This design was run with modified .lib files in place of the original ASAP7 PDK's. Gate delays, capacitances and power were changed (see the excerpt below), so these are not the results of the original ASAP7. The PDK's .lef, .gds and wire RC files are unchanged.

$ cat config.mk
export PLATFORM = asap7
export DESIGN_NAME = csr_access_unit
export DESIGN_NICKNAME = d
export VERILOG_FILES = /design/src/rtl/csr_access_unit.sv
export SDC_FILE = /design/constraint.sdc
export NUM_CORES = 1
export LEC_CHECK = 0
export BC_NLDM_LIB_FILES = /design/modified/asap7sc7p5t_AO_RVT_FF_nldm_211120.lib /design/modified/asap7sc7p5t_INVBUF_RVT_FF_nldm_220122.lib /design/modified/asap7sc7p5t_OA_RVT_FF_nldm_211120.lib /design/modified/asap7sc7p5t_SIMPLE_RVT_FF_nldm_211120.lib /design/modified/asap7sc7p5t_SEQ_RVT_FF_nldm_220123.lib
export BUFFER_PORTS_ARGS = -buffer_cell BUFx3_ASAP7_75t_R
export CAP_MARGIN = 10
export CORE_ASPECT_RATIO = 1.1
export CORE_UTILIZATION = 35
export CORNER = BC
export DETAILED_ROUTE_END_ITERATION = 10
export PLACE_DENSITY = 0.66
export REMOVE_ABC_BUFFERS = 1
export SLEW_MARGIN = 10
export SYNTH_ARGS = -nofsm -noshare
export SYNTH_HDL_FRONTEND = slang
export SYNTH_SLANG_ARGS = --single-unit
$ cat constraint.sdc
# times in ps, capacitances in fF
create_clock -name clk_i -period 310 [get_ports clk_i]
set_clock_uncertainty 15 [all_clocks]
set_input_delay 15.5 -clock clk_i [delete_from_list [all_inputs] [get_ports clk_i]]
set_output_delay 15.5 -clock clk_i [all_outputs]
set_load 2 [all_outputs]
$ cat src/rtl/csr_access_unit.sv
// Zicsr execute sequencer: read-modify-write against a CSR file with
// registered read data, returning the old CSR value for rd writeback.
module csr_access_unit #(
    parameter int XLEN = 32
) (
    input  logic            clk_i,
    input  logic            rst_i,
    input  logic            valid_i,
    output logic            ready_o,
    input  logic [2:0]      funct3_i,
    input  logic [11:0]     csr_addr_i,
    input  logic [XLEN-1:0] rs1_data_i,
    input  logic [4:0]      rs1_idx_i,
    input  logic [4:0]      rd_idx_i,
    input  logic            flush_i,
    output logic [11:0]     csr_address_o,
    output logic            csr_read_enable_o,
    output logic            csr_write_enable_o,
    output logic [XLEN-1:0] csr_write_data_o,
    input  logic [XLEN-1:0] csr_read_data_i,
    output logic            result_valid_o,
    input  logic            result_ready_i,
    output logic [4:0]      rd_idx_o,
    output logic [XLEN-1:0] rd_data_o,
    output logic            rd_we_o,
    output logic            illegal_o
);

    // state | meaning
    // IDLE  | waiting for a decoded CSR op
    // READ  | read enable pulse toward the CSR file
    // WRITE | read data returns, new value written, old value captured
    // RESP  | result presented until result_ready_i
    localparam logic [1:0] IDLE  = 2'd0;
    localparam logic [1:0] READ  = 2'd1;
    localparam logic [1:0] WRITE = 2'd2;
    localparam logic [1:0] RESP  = 2'd3;

    logic [1:0]      state;
    logic [1:0]      op_q;
    logic [11:0]     addr_q;
    logic [4:0]      rd_idx_q;
    logic [XLEN-1:0] operand_q;
    logic            read_needed_q;
    logic            write_needed_q;
    logic            illegal_q;
    logic [XLEN-1:0] rd_data_q;

    logic            accept;
    logic            is_rw;
    logic            read_needed;
    logic            write_needed;
    logic            addr_ok;
    logic            illegal;
    logic [XLEN-1:0] operand;
    logic [XLEN-1:0] old_value;
    logic [XLEN-1:0] new_value;

    assign ready_o = (state == IDLE);
    // A flush in the accept cycle cancels the offered op.
    assign accept  = valid_i && ready_o && !flush_i;

    always_comb begin
        addr_ok = 1'b0;
        case (csr_addr_i)
            12'h300, 12'h301, 12'h304, 12'h305,
            12'h340, 12'h341, 12'h342, 12'h344: addr_ok = 1'b1;
            default:                            addr_ok = 1'b0;
        endcase
    end

    assign is_rw        = (funct3_i[1:0] == 2'b01);
    assign read_needed  = !(is_rw && (rd_idx_i == 5'd0));
    assign write_needed = is_rw || (rs1_idx_i != 5'd0);
    assign illegal      = (funct3_i[1:0] == 2'b00) || !addr_ok ||
                          ((csr_addr_i[11:10] == 2'b11) && write_needed);
    assign operand      = funct3_i[2] ? {{(XLEN-5){1'b0}}, rs1_idx_i} : rs1_data_i;

    always_ff @(posedge clk_i or negedge rst_i) begin
        if (!rst_i) begin
            state          <= IDLE;
            op_q           <= 2'b00;
            addr_q         <= 12'h000;
            rd_idx_q       <= 5'd0;
            operand_q      <= '0;
            read_needed_q  <= 1'b0;
            write_needed_q <= 1'b0;
            illegal_q      <= 1'b0;
            rd_data_q      <= '0;
        end else begin
            case (state)
                IDLE: begin
                    if (accept) begin
                        op_q           <= funct3_i[1:0];
                        addr_q         <= csr_addr_i;
                        rd_idx_q       <= rd_idx_i;
                        operand_q      <= operand;
                        read_needed_q  <= read_needed;
                        write_needed_q <= write_needed;
                        illegal_q      <= illegal;
                        rd_data_q      <= '0;
                        state          <= illegal ? RESP : READ;
                    end
                end
                READ: begin
                    state <= flush_i ? IDLE : WRITE;
                end
                WRITE: begin
                    rd_data_q <= old_value;
                    state     <= RESP;
                end
                default: begin
                    if (result_ready_i) begin
                        state <= IDLE;
                    end
                end
            endcase
        end
    end

    assign old_value = read_needed_q ? csr_read_data_i : '0;

    always_comb begin
        new_value = operand_q;
        case (op_q)
            2'b10:   new_value = old_value | operand_q;
            2'b11:   new_value = old_value & ~operand_q;
            default: new_value = operand_q;
        endcase
    end

    // All outputs decode from the state register so reset clears them at once.
    assign csr_address_o      = (state == IDLE) ? 12'h000 : addr_q;
    assign csr_read_enable_o  = (state == READ) && read_needed_q;
    assign csr_write_enable_o = (state == WRITE) && write_needed_q;
    assign csr_write_data_o   = (state == WRITE) ? new_value : '0;

    assign result_valid_o = (state == RESP);
    assign illegal_o      = (state == RESP) && illegal_q;
    assign rd_we_o        = (state == RESP) && !illegal_q && (rd_idx_q != 5'd0);
    assign rd_idx_o       = (state == RESP) ? rd_idx_q : 5'd0;
    assign rd_data_o      = (state == RESP) ? rd_data_q : '0;

endmodule

$ cat asap7_excerpts/config.mk
# Excerpt of asap7/config.mk
# A value set with ?= is a default, which the design's own settings replace.
export DONT_USE_CELLS          = *x1p*_ASAP7* *xp*_ASAP7*
export DONT_USE_CELLS          += SDF* ICG*
export PLACE_DENSITY ?= 0.60
export MIN_ROUTING_LAYER       ?= M2
export MIN_CLK_ROUTING_LAYER   ?= M4
export MAX_ROUTING_LAYER       ?= M7
$ cat asap7_excerpts/tech.lef
# Excerpt of asap7/lef/asap7_tech_1x_201209.lef
LAYER M2
  TYPE ROUTING ;
  DIRECTION HORIZONTAL ;
  WIDTH 0.018 ;
  PITCH 0.045 0.036 ;
END M2
LAYER M3
  TYPE ROUTING ;
  DIRECTION VERTICAL ;
  PITCH 0.036 ;
  WIDTH 0.018 ;
END M3
LAYER M4
  TYPE ROUTING ;
  DIRECTION HORIZONTAL ;
  PITCH 0.048 ;
  WIDTH 0.024 ;
END M4
LAYER M5
  TYPE ROUTING ;
  DIRECTION VERTICAL ;
  PITCH 0.048 ;
  WIDTH 0.024 ;
END M5
LAYER M6
  TYPE ROUTING ;
  DIRECTION HORIZONTAL ;
  PITCH 0.064 ;
  WIDTH 0.032 ;
END M6
LAYER M7
  TYPE ROUTING ;
  DIRECTION VERTICAL ;
  PITCH 0.064 ;
  WIDTH 0.032 ;
  TYPE ROUTING ;
  DIRECTION VERTICAL ;
END M7
# Excerpt of asap7/lef/asap7sc7p5t_28_R_1x_220121a.lef
SITE asap7sc7p5t
  CLASS CORE ;
  SIZE 0.054 BY 0.270 ;
END asap7sc7p5t
$ cat asap7_excerpts/setRC.tcl
# Excerpt of asap7/setRC.tcl
# Resistance in kohm and capacitance in fF, per um of wire. Final timing uses extracted values instead.
set_layer_rc -layer M2 -resistance 4.62311E-02 -capacitance 1.84542E-01
set_layer_rc -layer M3 -resistance 3.63251E-02 -capacitance 1.53955E-01
set_layer_rc -layer M4 -resistance 2.03083E-02 -capacitance 1.89434E-01
set_layer_rc -layer M5 -resistance 1.93005E-02 -capacitance 1.71593E-01
set_layer_rc -layer M6 -resistance 1.18619E-02 -capacitance 1.76146E-01
set_layer_rc -layer M7 -resistance 1.25311E-02 -capacitance 1.47030E-01
set_wire_rc -signal -resistance 3.23151E-02 -capacitance 1.73323E-01
set_wire_rc -clock -resistance 5.13971E-02 -capacitance 1.44549E-01
$ cat asap7_excerpts/modified/cells.lib
/* modified .lib: these are not the original PDK's values */
/* Excerpt of the modified library that the flow read. Cells: for some kinds of gate, the type with
   the most total area after synthesis of run 1. It also covers part of the worst setup path after
   synthesis of run 1. Some of that path's arcs have their delay table, with only the index points
   near the path's slews and loads. Where several tables fit an arc's edges, the slowest sets its
   delay; tables that set no delay on this path are left out. The other tables are samples, cut to
   their first index points. Units and nominal conditions, the same in each file, are given once.
   Other cells, attributes and tables are omitted. */
/* /design/modified/asap7sc7p5t_AO_RVT_FF_nldm_211120.lib (modified) */
library (asap7sc7p5t_AO_RVT_FF_nldm_211120) {
  delay_model : table_lookup;
  capacitive_load_unit (1,ff);
  leakage_power_unit : "1pW";
  time_unit : "1ps";
  voltage_unit : "1V";
  nom_voltage : 0.77;
  lu_table_template (delay_template_7x7_x1) {
    variable_1 : input_net_transition;
    variable_2 : total_output_net_capacitance;
  }
  cell (AO32x1_ASAP7_75t_R) {
    area : 0.11664;
    leakage_power () {
      value : 114.28;
    }
    pin (Y) {
      direction : output;
      function : "(A1 * A2 * A3) + (B1 * B2)";
    }
    pin (A1) {
      direction : input;
      capacitance : 0.483662;
    }
    pin (A2) {
      direction : input;
      capacitance : 0.408671;
    }
    pin (A3) {
      direction : input;
      capacitance : 0.45018;
    }
    pin (B1) {
      direction : input;
      capacitance : 0.422741;
    }
    pin (B2) {
      direction : input;
      capacitance : 0.385487;
    }
  }
  cell (AOI21x1_ASAP7_75t_R) {
    area : 0.11664;
    pin (Y) {
      direction : output;
      function : "(!A1 * !B) + (!A2 * !B)";
      timing () {
        related_pin : "B";
        timing_sense : negative_unate;
        timing_type : combinational;
        when : "(A1 * !A2)";
        cell_rise (delay_template_7x7_x1) {
          index_1 ("10, 20");
          index_2 ("0.36, 0.72");
          values ( \
            "11.753, 13.2051", \
            "14.7707, 16.7087" \
          );
        }
      }
    }
    pin (A1) {
      direction : input;
      capacitance : 1.07862;
    }
    pin (A2) {
      direction : input;
      capacitance : 0.9481;
    }
    pin (B) {
      direction : input;
      capacitance : 1.08021;
    }
  }
}
/* /design/modified/asap7sc7p5t_INVBUF_RVT_FF_nldm_220122.lib (modified) */
library (asap7sc7p5t_INVBUF_RVT_FF_nldm_211120) {
  lu_table_template (delay_template_7x7_x1) {
    variable_1 : input_net_transition;
    variable_2 : total_output_net_capacitance;
  }
  power_lut_template (power_template_7x7_x1) {
    variable_1 : input_transition_time;
    variable_2 : total_output_net_capacitance;
  }
  cell (BUFx2_ASAP7_75t_R) {
    area : 0.0729;
    leakage_power () {
      value : 100.025;
    }
    pin (Y) {
      direction : output;
      function : "A";
      internal_power () {
        related_pin : "A";
        rise_power (power_template_7x7_x1) {
          index_1 ("5, 10, 20");
          index_2 ("1.44, 2.88");
          values ( \
            "0.182499, 0.190827", \
            "0.177036, 0.184288", \
            "0.172398, 0.177465" \
          );
        }
      }
    }
    pin (A) {
      direction : input;
      capacitance : 0.68668;
    }
  }
  cell (BUFx3_ASAP7_75t_R) {
    area : 0.08748;
    pin (Y) {
      direction : output;
      function : "A";
      timing () {
        related_pin : "A";
        timing_sense : positive_unate;
        timing_type : combinational;
        cell_fall (delay_template_7x7_x1) {
          index_1 ("5, 10, 20");
          index_2 ("5.76, 11.52");
          values ( \
            "27.8885, 35.9967", \
            "30.6066, 38.7179", \
            "35.8212, 43.9542" \
          );
        }
      }
    }
    pin (A) {
      direction : input;
      capacitance : 0.82528;
    }
  }
  cell (INVx1_ASAP7_75t_R) {
    area : 0.04374;
    leakage_power () {
      value : 45.0104;
    }
    pin (Y) {
      direction : output;
      function : "!A";
      timing () {
        related_pin : "A";
        timing_sense : negative_unate;
        timing_type : combinational;
        cell_rise (delay_template_7x7_x1) {
          index_1 ("5, 10");
          index_2 ("0.72, 1.44, 2.88");
          values ( \
            "7.61913, 10.5162, 16.1891", \
            "9.78734, 12.9832, 18.6305" \
          );
        }
      }
    }
    pin (A) {
      direction : input;
      capacitance : 0.834134;
    }
  }
}
/* /design/modified/asap7sc7p5t_OA_RVT_FF_nldm_211120.lib (modified) */
library (asap7sc7p5t_OA_RVT_FF_nldm_211120) {
  lu_table_template (delay_template_7x7_x1) {
    variable_1 : input_net_transition;
    variable_2 : total_output_net_capacitance;
  }
  cell (OA211x2_ASAP7_75t_R) {
    area : 0.11664;
    pin (Y) {
      direction : output;
      function : "(A1 * B * C) + (A2 * B * C)";
      timing () {
        related_pin : "B";
        timing_sense : positive_unate;
        timing_type : combinational;
        when : "(A1 * A2 * C)";
        cell_fall (delay_template_7x7_x1) {
          index_1 ("10, 20");
          index_2 ("1.44, 2.88, 5.76");
          values ( \
            "44.2618, 48.9491, 56.4203", \
            "49.36, 54.0539, 61.5281" \
          );
        }
      }
    }
    pin (A1) {
      direction : input;
      capacitance : 0.671046;
    }
    pin (A2) {
      direction : input;
      capacitance : 0.70732;
    }
    pin (B) {
      direction : input;
      capacitance : 0.541901;
    }
    pin (C) {
      direction : input;
      capacitance : 0.554604;
    }
  }
  cell (OA21x2_ASAP7_75t_R) {
    area : 0.10206;
    leakage_power () {
      value : 195.348;
    }
    pin (Y) {
      direction : output;
      function : "(A1 * B) + (A2 * B)";
    }
    pin (A1) {
      direction : input;
      capacitance : 0.766763;
    }
    pin (A2) {
      direction : input;
      capacitance : 0.804128;
    }
    pin (B) {
      direction : input;
      capacitance : 0.789038;
    }
  }
}
/* /design/modified/asap7sc7p5t_SIMPLE_RVT_FF_nldm_211120.lib (modified) */
library (asap7sc7p5t_SIMPLE_RVT_FF_nldm_250407) {
  lu_table_template (delay_template_7x7) {
    variable_1 : input_net_transition;
    variable_2 : total_output_net_capacitance;
  }
  power_lut_template (power_template_7x7) {
    variable_1 : input_transition_time;
    variable_2 : total_output_net_capacitance;
  }
  cell (AND3x1_ASAP7_75t_R) {
    area : 0.08748;
    pin (Y) {
      direction : output;
      function : "(A * B * C)";
      timing () {
        related_pin : "C";
        timing_sense : positive_unate;
        timing_type : combinational;
        cell_fall (delay_template_7x7) {
          index_1 ("10, 20, 40");
          index_2 ("0.72, 1.44, 2.88");
          values ( \
            "18.9989, 21.8279, 26.958", \
            "23.1632, 26.039, 31.2147", \
            "29.0132, 31.9931, 37.2553" \
          );
        }
      }
    }
    pin (A) {
      direction : input;
      capacitance : 0.561857;
    }
    pin (B) {
      direction : input;
      capacitance : 0.526704;
    }
    pin (C) {
      direction : input;
      capacitance : 0.555059;
    }
  }
  cell (AND4x1_ASAP7_75t_R) {
    area : 0.10206;
    cell_leakage_power : 59.632;
    leakage_power () {
      value : 59.632;
    }
    pin (Y) {
      direction : output;
      function : "(A * B * C * D)";
    }
    pin (A) {
      direction : input;
      capacitance : 0.565527;
    }
    pin (B) {
      direction : input;
      capacitance : 0.527919;
    }
    pin (C) {
      direction : input;
      capacitance : 0.526415;
    }
    pin (D) {
      direction : input;
      capacitance : 0.541848;
    }
  }
  cell (NAND2x1_ASAP7_75t_R) {
    area : 0.08748;
    cell_leakage_power : 64.2601;
    leakage_power () {
      value : 64.2601;
    }
    pin (Y) {
      direction : output;
      function : "(!A) + (!B)";
      timing () {
        related_pin : "A";
        timing_sense : negative_unate;
        timing_type : combinational;
        cell_rise (delay_template_7x7) {
          index_1 ("5, 10, 20");
          index_2 ("0.72, 1.44");
          values ( \
            "7.21209, 9.0742", \
            "8.7364, 10.6096", \
            "11.4337, 13.6625" \
          );
        }
      }
    }
    pin (A) {
      direction : input;
      capacitance : 0.981872;
    }
    pin (B) {
      direction : input;
      capacitance : 0.9833;
    }
  }
  cell (NOR2x1_ASAP7_75t_R) {
    area : 0.08748;
    cell_leakage_power : 67.8919;
    leakage_power () {
      value : 67.8919;
    }
    pin (Y) {
      direction : output;
      function : "(!A * !B)";
      timing () {
        related_pin : "A";
        timing_sense : negative_unate;
        timing_type : combinational;
        cell_rise (delay_template_7x7) {
          index_1 ("5, 10, 20");
          index_2 ("0.72, 1.44, 2.88");
          values ( \
            "9.54156, 12.1981, 17.3939", \
            "11.2554, 13.9967, 19.2186", \
            "13.4634, 16.7318, 22.5341" \
          );
        }
      }
      internal_power () {
        related_pin : "B";
        rise_power (power_template_7x7) {
          index_1 ("5, 10");
          index_2 ("0.72, 1.44, 2.88");
          values ( \
            "0.745955, 0.763194, 0.777059", \
            "0.726788, 0.741084, 0.759924" \
          );
        }
      }
    }
    pin (A) {
      direction : input;
      capacitance : 1.35091;
    }
    pin (B) {
      direction : input;
      capacitance : 1.3692;
    }
  }
  cell (OR3x1_ASAP7_75t_R) {
    area : 0.08748;
    cell_leakage_power : 94.6487;
    leakage_power () {
      value : 94.6487;
    }
    pin (Y) {
      direction : output;
      function : "(A) + (B) + (C)";
      timing () {
        related_pin : "A";
        timing_sense : positive_unate;
        timing_type : combinational;
        cell_rise (delay_template_7x7) {
          index_1 ("5, 10");
          index_2 ("0.72, 1.44");
          values ( \
            "11.4834, 13.876", \
            "13.101, 15.4967" \
          );
        }
      }
    }
    pin (A) {
      direction : input;
      capacitance : 0.673306;
    }
    pin (B) {
      direction : input;
      capacitance : 0.631583;
    }
    pin (C) {
      direction : input;
      capacitance : 0.665656;
    }
  }
  cell (TIEHIx1_ASAP7_75t_R) {
    area : 0.04374;
    cell_leakage_power : 0.908088;
    leakage_power () {
      value : 0.908088;
    }
    pin (H) {
      direction : output;
      function : "1";
    }
  }
}
/* /design/modified/asap7sc7p5t_SEQ_RVT_FF_nldm_220123.lib (modified) */
library (asap7sc7p5t_SEQ_RVT_FF_nldm_220123) {
  lu_table_template (delay_template_7x7) {
    variable_1 : input_net_transition;
    variable_2 : total_output_net_capacitance;
  }
  power_lut_template (passive_power_template_7x1) {
    variable_1 : input_transition_time;
  }
  cell (DFFASRHQNx1_ASAP7_75t_R) {
    area : 0.37908;
    leakage_power () {
      value : 253.592;
    }
    pin (QN) {
      direction : output;
      function : "IQN";
      timing () {
        related_pin : "CLK";
        timing_sense : non_unate;
        timing_type : rising_edge;
        cell_fall (delay_template_7x7) {
          index_1 ("5, 10");
          index_2 ("2.88, 5.76");
          values ( \
            "60.7836, 73.3069", \
            "62.7829, 75.3024" \
          );
        }
      }
    }
    pin (CLK) {
      direction : input;
      capacitance : 0.483026;
      internal_power () {
        when : "(!D * !RESETN * !SETN * !QN)";
        rise_power (passive_power_template_7x1) {
          index_1 ("5, 10, 20");
          values ( \
            "0.40809, 0.402185, 0.396466" \
          );
        }
      }
    }
    pin (D) {
      direction : input;
      capacitance : 0.598492;
    }
    pin (RESETN) {
      direction : input;
      capacitance : 0.770793;
    }
    pin (SETN) {
      direction : input;
      capacitance : 1.11788;
    }
    ff (IQN,IQNN) {
      clear : "!SETN";
      clocked_on : "CLK";
      next_state : "!D";
      preset : "!RESETN";
    }
  }
}
Results with the modified .lib:
== Word level (Yosys, flattened, before mapping) ==
Index checks and enable logic that the tools add are counted.

* Latch bits: 0
* Register bits after elaboration: 88
* Memories kept: 0
* ROM bits: 0
* Output and inout port bits: 87
* Bits in writable memories: 0

* $mul: 0
* Reductions and logical operators: 27
* $lt $le $gt $ge: 0
* Divide/modulo/power cells: 0
* Shift-type cells: 0
* Bitwise gates (word level): 3
* Equal/unequal tests: 16
* Mux-type cells: 15
* Add/sub/neg operators: 0

{| class="wikitable"
|+ Operators with widths
! kind !! number
|-
| $mux W32 || 5
|-
| $pmux W32 S2 || 2
|-
| $eq A12 B10 Y1 const B || 8
|-
| $and A32 B32 Y32 || 1
|-
| $not A32 Y32 || 1
|-
| $or A32 B32 Y32 || 1
|-
| $mux W12 || 1
|-
| $eq A2 B2 Y1 const B || 5
|-
| $reduce_bool A5 Y1 || 2
|-
| $logic_and A1 B1 Y1 || 9
|-
| $mux W2 || 4
|-
| $reduce_or A8 Y1 || 1
|-
| $pmux W2 S3 || 1
|-
| $reduce_and A2 Y1 || 3
|-
| $logic_not A5 Y1 || 1
|-
| $mux W5 || 1
|-
| $eq A2 B1 Y1 const B || 2
|-
| $logic_not A1 Y1 || 4
|-
| $logic_not A2 Y1 || 2
|-
| $reduce_bool A4 Y1 || 1
|-
| $logic_or A1 B1 Y1 || 3
|-
| $ne A2 B1 Y1 const B || 1
|-
| $reduce_bool A2 Y1 || 1
|-
| $mux W1 || 1
|}

== Longest topological paths before layout ==
Gate-level depths: netlist of run 1.

* Depth in word-level cells: 9
* Mapped depth: 6
* Depth with buffers taken out: 5

== Least setup slack after synthesis of run 1 ==
Ideal clock, no wire load.

* Path type: register to register
* From: reg state[1]
* To: reg operand_q[3]
* Library setup time: 20.9 ps
* Buffers on the path: 2
* Required time: 274.1 ps
* Slack: 14.8 ps
* Cell stages (with the launch flop): 7
* Clock period less this slack: 295.2 ps
* Arrival time: 259.3 ps
* Cells stage by stage: DFFASRHQNx1 > AND2x4 > AND3x1 > BUFx3 > BUFx12f > OA211x2 > AOI21x1

* Longest elaborated chain between the ends: 4

{| class="wikitable"
|+ Ends and longest elaborated chain
! item !! line !! RTL
|-
| start: declaration || 39 || <nowiki>logic [1:0] state;</nowiki>
|-
| start signal: assignment || 102 || <nowiki>state <= illegal ? RESP : READ;</nowiki>
|-
| start signal: assignment || 106 || <nowiki>state <= flush_i ? IDLE : WRITE;</nowiki>
|-
| $logic_not A2 Y1 * || 59, 91 ||
|-
| $logic_and A1 B1 Y1 (2 in a row) || 61 || <nowiki>assign accept = valid_i && ready_o && !flush_i;</nowiki>
|-
| $reduce_and A2 Y1 (no line) * || -- ||
|-
| end signal: assignment || 97 || <nowiki>operand_q <= operand;</nowiki>
|-
| end: declaration || 43 || <nowiki>logic [XLEN-1:0] operand_q;</nowiki>
|}

Every way passes the cells marked *; elsewhere a longest branch is shown, timed or not.
A chain may end at the register's enable or synchronous reset.

== Worst setup path in the final report of run 1 ==
* From: reg state[0]
* To: out rd_idx_o[0]

* Longest elaborated chain between the ends: 2

{| class="wikitable"
|+ Ends and longest elaborated chain
! item !! line !! RTL
|-
| $eq A2 B2 Y1 || 141 || <nowiki>assign rd_idx_o = (state == RESP) ? rd_idx_q : 5'd0;</nowiki>
|-
| $mux W5 || 141 ||
|-
| end: declaration || 23 || <nowiki>output logic [4:0] rd_idx_o,</nowiki>
|}

No other way between the ends.

== The excerpt's cells in the synthesized netlist of run 1 ==
{| class="wikitable"
|+ Cells by type
! cell type !! number !! area (µm²)
|-
| DFFASRHQNx1 || 88 || 33.359
|-
| NOR2x1 || 133 || 11.635
|-
| BUFx2 || 70 || 5.103
|-
| OA21x2 || 37 || 3.776
|-
| AO32x1 || 32 || 3.732
|-
| AND4x1 || 32 || 3.266
|-
| OR3x1 || 29 || 2.537
|-
| INVx1 || 43 || 1.881
|-
| NAND2x1 || 9 || 0.787
|-
| AOI21x1 || 5 || 0.583
|-
| OA211x2 || 5 || 0.583
|-
| AND3x1 || 5 || 0.437
|-
| BUFx3 || 4 || 0.350
|-
| TIEHIx1 || 1 || 0.044
|-
| other types (12) || 68 || 7.319
|-
| all cells || 561 || 75.393
|}

== Slew, load and delay along the worst setup path after synthesis of run 1 ==
Ideal clock, no wire load.

* Path type: register to register
* Launch clock arrival: 0.0 ps

{| class="wikitable"
|+ Arcs
! cell type !! timing arc !! edge in and out !! slew at the input (ps) !! load (fF) !! arc delay (ps)
|-
| DFFASRHQNx1 || CLK to QN || rise to fall || 0.0 || 4.78 || 67.1
|-
| AND2x4 || A to Y || fall to fall || 46.6 || 5.33 || 40.0
|-
| AND3x1 || C to Y || fall to fall || 16.4 || 0.83 || 22.1
|-
| BUFx3 || A to Y || fall to fall || 9.9 || 8.19 || 34.0
|-
| BUFx12f || A to Y || fall to fall || 28.1 || 11.56 || 34.5
|-
| OA211x2 || B to Y || fall to fall || 16.9 || 1.08 || 46.6
|-
| AOI21x1 || B to Y || fall to rise || 16.9 || 0.60 || 15.0
|}

* Arrival time: 259.3 ps
* Required time: 274.1 ps
* Slack: 14.8 ps

Results with the modified .lib:
==> run metrics, run 1 <==
status=finished, violations left; failing checks=setup timing; unrepaired setup endpoints after global routing=yes; initial DRC count=134; Register-to-Register Path Depth=6; cell area power density=24700 mW/mm^2; worst skew pair latency=87 ps; Routed Antenna Nets=0; Final Instance Area=130 um^2; Post-Synthesis Cells=561; Arrival @ worst endpoint=336 ps; Die Ht=17.4 um; fin nets=1241; hpwl dp=1380 um; GRT Resource Usage Total=9.58%; crit path time final=366 ps; H-Tree Depth=3; Slew Limit Fails=0; core footprint=211 um^2; final wirelength=2510 um; final hold violation count=0; Critical Path RT=280 ps; maximum root-to-sink buffer count=2; area grow syn2layout=72.5%; Yosys warning count=1; Crit path top cell by count=BUFx3; routed wl M3=1270 um; pin count of the biggest net entering global routing=38; Synth Area per Inst=0.134 um^2; WS Path Type=reg2out; Slowest-stage cell, CP=DFFASRHQNx1; Primary FF master, synth=DFFASRHQNx1; gpl congestion=0.547; IO Count=181; Worst R2R Setup Slack=-5 ps; via count=7924; cell area after placement=95.5 um^2; Pleak=93.2 nW; worst path cell trace=BUFx3, OR2x6, BUFx12f, NOR2x2, BUFx3; die area=278 um^2; final setup fails=104; dpl ws=26.2 ps; first-pass GRT wire length=3440 um; R2R Path Start=state[0]$_DFFE_PN0P_; effective utilization at floorplan=35.8%; Worst slew margin=53.8%; max cap viols=0; M4 WL=264 um; PortBufs=180; Routed WL per cell=1.99 um; TritonCTS clock tree=built; vias in the first global route=6955; number of vias per cell=6.27; period utilization=118%; Hold Slack=2.56 ps; drt first pass iters=3; CP Max Fanout=7; share of post-route cells with drive strength above 1=58.3%; Antenna Cells=0; Seq cells post-synth=88; critical path depth=5; Critical Path Start=state[0]$_DFFE_PN0P_; Clock transition at path regs=32 ps; max incr delay on CP=86 ps; FILL cells=996; cts bufs inserted=9; CP endpoint kind=output pin; mapped cell area=75.4 um^2; max layer used=M5; area leader, netlist=DFFASRHQNx1; top post-synthesis cells by area=DFFASRHQNx1, NOR2x1, BUFx2; commonest non-fill, non-tap cells in the layout=BUFx2, BUFx3, NOR2x1; DRC viols=0; CP top delay family=buffers and inverters; worst setup margin=-56.3 ps; Worst setup SP type=register; CTS Root Cell=BUFx4; asr flop ratio synth=100%; Tightest Pin Transition=148 ps; clk sinks=88; Die Span X=16.0 um; GRT overflow=0; crit path to=rd_idx_o[0]; most common cell after layout, fill and taps aside=BUFx2; WP buf/inv=3; worst reg2reg endpoint=read_needed_q$_DFFE_PN0P_; FP Rows=56; post-synthesis cell type count=26; Yosys top cell area share=44.2%; Hold Crit Class=in2reg; maximum VDD drop=0.00683 V; wl on M2=879 um; Fmax=2.73 GHz; Seq/Total Area, Yosys=44.2%
==> layout make-up <==
class,instances,area (um^2),share of cell area [%]
inverters,44,2.03,1.56
flip-flops and latches,88,33.4,25.7
multi-input cells,355,37.1,28.5
clock buffers,11,1.06,0.818
tie cells,88,3.85,2.96
repair buffers,561,49.1,37.8
clock inverters,4,0.219,0.168
well taps,112,3.27,2.51
==> layer usage <==
metal	vias to the layer above	global-route usage [%]
M7	-	0
M2	4274	21.1
M5	0	3.30
M1	2969	-
M6	0	0
M3	582	19.5
M4	99	2.99
==> worst register-to-register path, stage delays in order, from the launching register on <==
cell and delay [ps]:
DFFASRHQNx1 86, BUFx3 44, INVx3 14, OR4x2 53, BUFx6f 41, OR5x1 36
OA21x2 23
==> registers in the layout, summed over array words and instances, names as in the netlist <==
name and count:
addr_q 12, illegal_q 1, op_q 2, operand_q 32, rd_data_q 32, rd_idx_q 5, read_needed_q 1, state 2
write_needed_q 1
==> synth_stat cells (9+ instances only) <==
cell         instances
BUFx2               70
OR3x1               29
NOR2x1             133
DFFASRHQNx1         88
OAI21x1             27
AND4x1              32
INVx1               43
NAND2x1              9
OA21x2              37
AO32x1              32
AO21x1              24
==> power breakdown <==
group	switching, W	leakage [nW]	internal, W
logic	0.000900	78.9	0.000963
registers	0.000289	13.2	0.000848
clock network	0.000141	1.05	0.0000685
==> worst min-delay path by stage <==
stage	cells after the start	startpoint	endpoint	slack (ps)
3_5_place_dp	1	rst_i	addr_q[0]$_DFFE_PN0P_	23
4_1_cts	4	rs1_data_i[14]	operand_q[14]$_DFFE_PN0P_	-57
3_3_place_gp	1	rst_i	addr_q[0]$_DFFE_PN0P_	23
2_1_floorplan	0	rst_i	addr_q[0]$_DFFE_PN0P_	-21
5_1_grt	5	csr_read_data_i[29]	rd_data_q[29]$_DFFE_PN0P_	-2
6_report	5	csr_read_data_i[29]	rd_data_q[29]$_DFFE_PN0P_	3
==> per-stage QoR <==
step	TNS [ps]	total power (W)	cells	utilization [%]
global route	-5114	0.00331	1263	61.7
CTS	-3449	0.00304	1119	55.4
finish	-3880	0.00321	1263	61.7
floorplan	-14203	0.00207	569	-
global placement	0	0.00246	890	45.3
detailed placement	0	0.00246	890	45.3
==> kinds of logic after synthesis <==
group	count (synthesis)	synth area share, %
AOI/OAI and AO/OA	130	18.5
other	1	0.0580
buffers and inverters	123	10.8
and+or+nand+nor	219	26.4
DFF	88	44.2
==> repair_timing <==
action                     4_1_cts  5_1_grt
setup endpoints to repair       83      145
resized for setup               69       47
gates cloned                     9       11
hold endpoints to repair       176       88
setup buffers                   18        4
hold buffers                   187      129
pin swaps                        7       25
Power figures use the tool's default switching activity.
==> run 2: changes to the inputs <==
--- a/config.mk
+++ b/config.mk
@@ -9,10 +9,10 @@
 export BUFFER_PORTS_ARGS = -buffer_cell BUFx3_ASAP7_75t_R
 export CAP_MARGIN = 10
 export CORE_ASPECT_RATIO = 1.1
-export CORE_UTILIZATION = 35
+export CORE_UTILIZATION = 27
 export CORNER = BC
 export DETAILED_ROUTE_END_ITERATION = 10
-export PLACE_DENSITY = 0.66
+export PLACE_DENSITY = 0.57
 export REMOVE_ABC_BUFFERS = 1
 export SLEW_MARGIN = 10
 export SYNTH_ARGS = -nofsm -noshare
==> constraint.sdc (replaced) <==
# times in ps, capacitances in fF
create_clock -name clk_i -period 300 [get_ports clk_i]
set_clock_uncertainty 15 [all_clocks]
set_input_delay 15 -clock clk_i [delete_from_list [all_inputs] [get_ports clk_i]]
set_output_delay 15 -clock clk_i [all_outputs]
set_load 2 [all_outputs]
Results with the modified .lib:
==> run 2 against run 1 <==
The run still ends with setup timing unresolved. Flip-flop and latch count unchanged. Register-to-register slack got worse by 40 ps. Clock power increased by 10%. Sequential share of layout area decreased by 0.40 points. Non-clock buffer count increased by 12. Power increased by 3.6%. Setup slack got worse by 4.1 ps. Critical path type unchanged.
==> run metrics, run 2 (synthesis results as in run 1) <==
Crit path top cell by count=BUFx3; maximum VDD drop=0.00679 V; Die Span X=17.9 um; effective utilization at floorplan=27.5%; FP Rows=64; Arrival @ worst endpoint=330 ps; period utilization=120%; Slew Limit Fails=0; WS Path Type=reg2out; GRT Resource Usage Total=7.74%; number of vias per cell=6.09; Slowest-stage cell, CP=DFFASRHQNx1; Routed WL per cell=1.94 um; cts bufs inserted=9; die area=350 um^2; Final Instance Area=132 um^2; Regs by FF count=operand_q (32), rd_data_q (32), addr_q (12); Clock transition at path regs=33 ps; area grow syn2layout=75.2%; via count=7855; PortBufs=180; cell area after placement=96.4 um^2; core footprint=274 um^2; share of post-route cells with drive strength above 1=59.3%; CP Max Fanout=9; Critical Path RT=270 ps; failing checks=setup timing; FILL cells=1321; cell area power density=25200 mW/mm^2; maximum root-to-sink buffer count=2; Pleak=95.1 nW; TritonCTS clock tree=built; drt first pass iters=4; crit path time final=360 ps; worst skew pair latency=88 ps; status=finished, violations left; CP top delay family=buffers and inverters; first-pass GRT wire length=3490 um; worst setup margin=-60.4 ps; max incr delay on CP=83 ps; final wirelength=2510 um; pin count of the biggest net entering global routing=42; vias in the first global route=6721; Tightest Pin Transition=143 ps; H-Tree Depth=3; initial DRC count=150; DRC viols=0; Hold Crit Class=in2reg; most common cell after layout, fill and taps aside=BUFx2; final hold violation count=0; fin nets=1251; max cap viols=0; register area=33.4 um^2; Antenna Cells=0; area occupied by multi-input gates=37.2 um^2; Routed Antenna Nets=0; commonest non-fill, non-tap cells in the layout=BUFx2, BUFx3, NOR2x1; Worst setup SP type=register; gpl congestion=0.541; WP buf/inv=3; unrepaired setup endpoints after global routing=yes; Die Ht=19.5 um; GRT overflow=0; Fmax=2.77 GHz; CP endpoint kind=output pin; worst path cell trace=BUFx3, AND2x4, BUFx12f, OA21x2, BUFx3; CTS Root Cell=BUFx4; IO Count=181; final setup fails=145; dpl ws=16.2 ps; hpwl dp=1500 um; Worst slew margin=55.2%; clk sinks=88
## run 2: cell count changes in the layout (fill, tap and decap cells not counted), moves of 2 or more
cell	previous run	this run
INVx3	2	0
BUFx12f	18	22
NOR2x2	37	43
BUFx2	319	329
BUFx4f	6	1
NOR2x1	96	90
BUFx3	196	201
BUFx6f	21	23
## run 2: worst paths after layout
check	from	end	slack (ps)	depth (start not counted)
setup / recovery	state[0]$_DFFE_PN0P_	csr_write_data_o[21]	-60	5
min in group asynchronous	rst_i	operand_q[15]$_DFFE_PN0P_	16	6
hold reg to reg	operand_q[7]$_DFFE_PN0P_	operand_q[7]$_DFFE_PN0P_	44	1
hold / removal	funct3_i[2]	operand_q[14]$_DFFE_PN0P_	2	4
setup reg to reg	state[0]$_DFFE_PN0P_	operand_q[0]$_DFFE_PN0P_	-45	6
max in group asynchronous	rst_i	rd_data_q[8]$_DFFE_PN0P_	120	7
## run 2: cell type report
| type | count | share of cell area [%] |
|---|---|---|
| Timing Repair Buffer | 573 | 38.3 |
| Multi-Input combinational cell | 353 | 28.1 |
| Sequential cell | 88 | 25.3 |
| Tie cell | 88 | 2.91 |
| Tap cell | 128 | 2.83 |
| Inverter | 44 | 1.51 |
| Clock buffer | 13 | 0.971 |
| Clock inverter | 3 | 0.121 |
## run 2: worst min-delay path: cells and delay by family
kind / cells / cell delay, ps
buffers and inverters: 2 / 74
AOI/OAI and AO/OA: 1 / 9
and+or+nand+nor: 1 / 24
## run 2: repair_timing
action / 4_1_cts / 5_1_grt
gates resized for setup: 62 / 50
pin swaps: 3 / 7
endpoints found under the hold margin: 176 / 98
cloned: 6 / 8
setup buffers: 14 / 15
endpoints found under the setup margin: 86 / 148
hold buffers: 189 / 137
## run 2: report_power, final
| part | total (W) | switching [W] | internal [W] |
|---|---|---|---|
| Combinational | 0.00191 | 0.000917 | 0.000992 |
| Clock | 0.000232 | 0.000150 | 0.0000820 |
| Sequential | 0.00118 | 0.000306 | 0.000877 |
## run 2: layer usage
| metal | global-route usage, % | vias up | share of wire [%] | wire length, um |
|---|---|---|---|---|
| M2 | 17.7 | 4285 | 38 | 956 |
| M5 | 2.39 | 0 | 3.3 | 83 |
| M4 | 3.27 | 89 | 10 | 256 |
| M3 | 14.6 | 495 | 48 | 1210 |
| M1 | - | 2986 | - | - |
| M6 | 0 | 0 | 0 | 0 |
| M7 | 0 | - | 0 | 0 |
## run 2: stage by stage
step | utilization (%) | power, W | instances | setup TNS [ps] | hold slack, ps
2_1_floorplan | - | 0.00214 | 569 | -15373 | -22.0
3_3_place_gp | 35.1 | 0.00256 | 905 | 0 | 14.5
3_5_place_dp | 35.1 | 0.00257 | 905 | 0 | 14.7
4_1_cts | 42.7 | 0.00313 | 1130 | -4967 | -54.9
5_1_grt | 48.2 | 0.00343 | 1290 | -6980 | -0.205
6_report | 48.2 | 0.00332 | 1290 | -5828 | 1.79
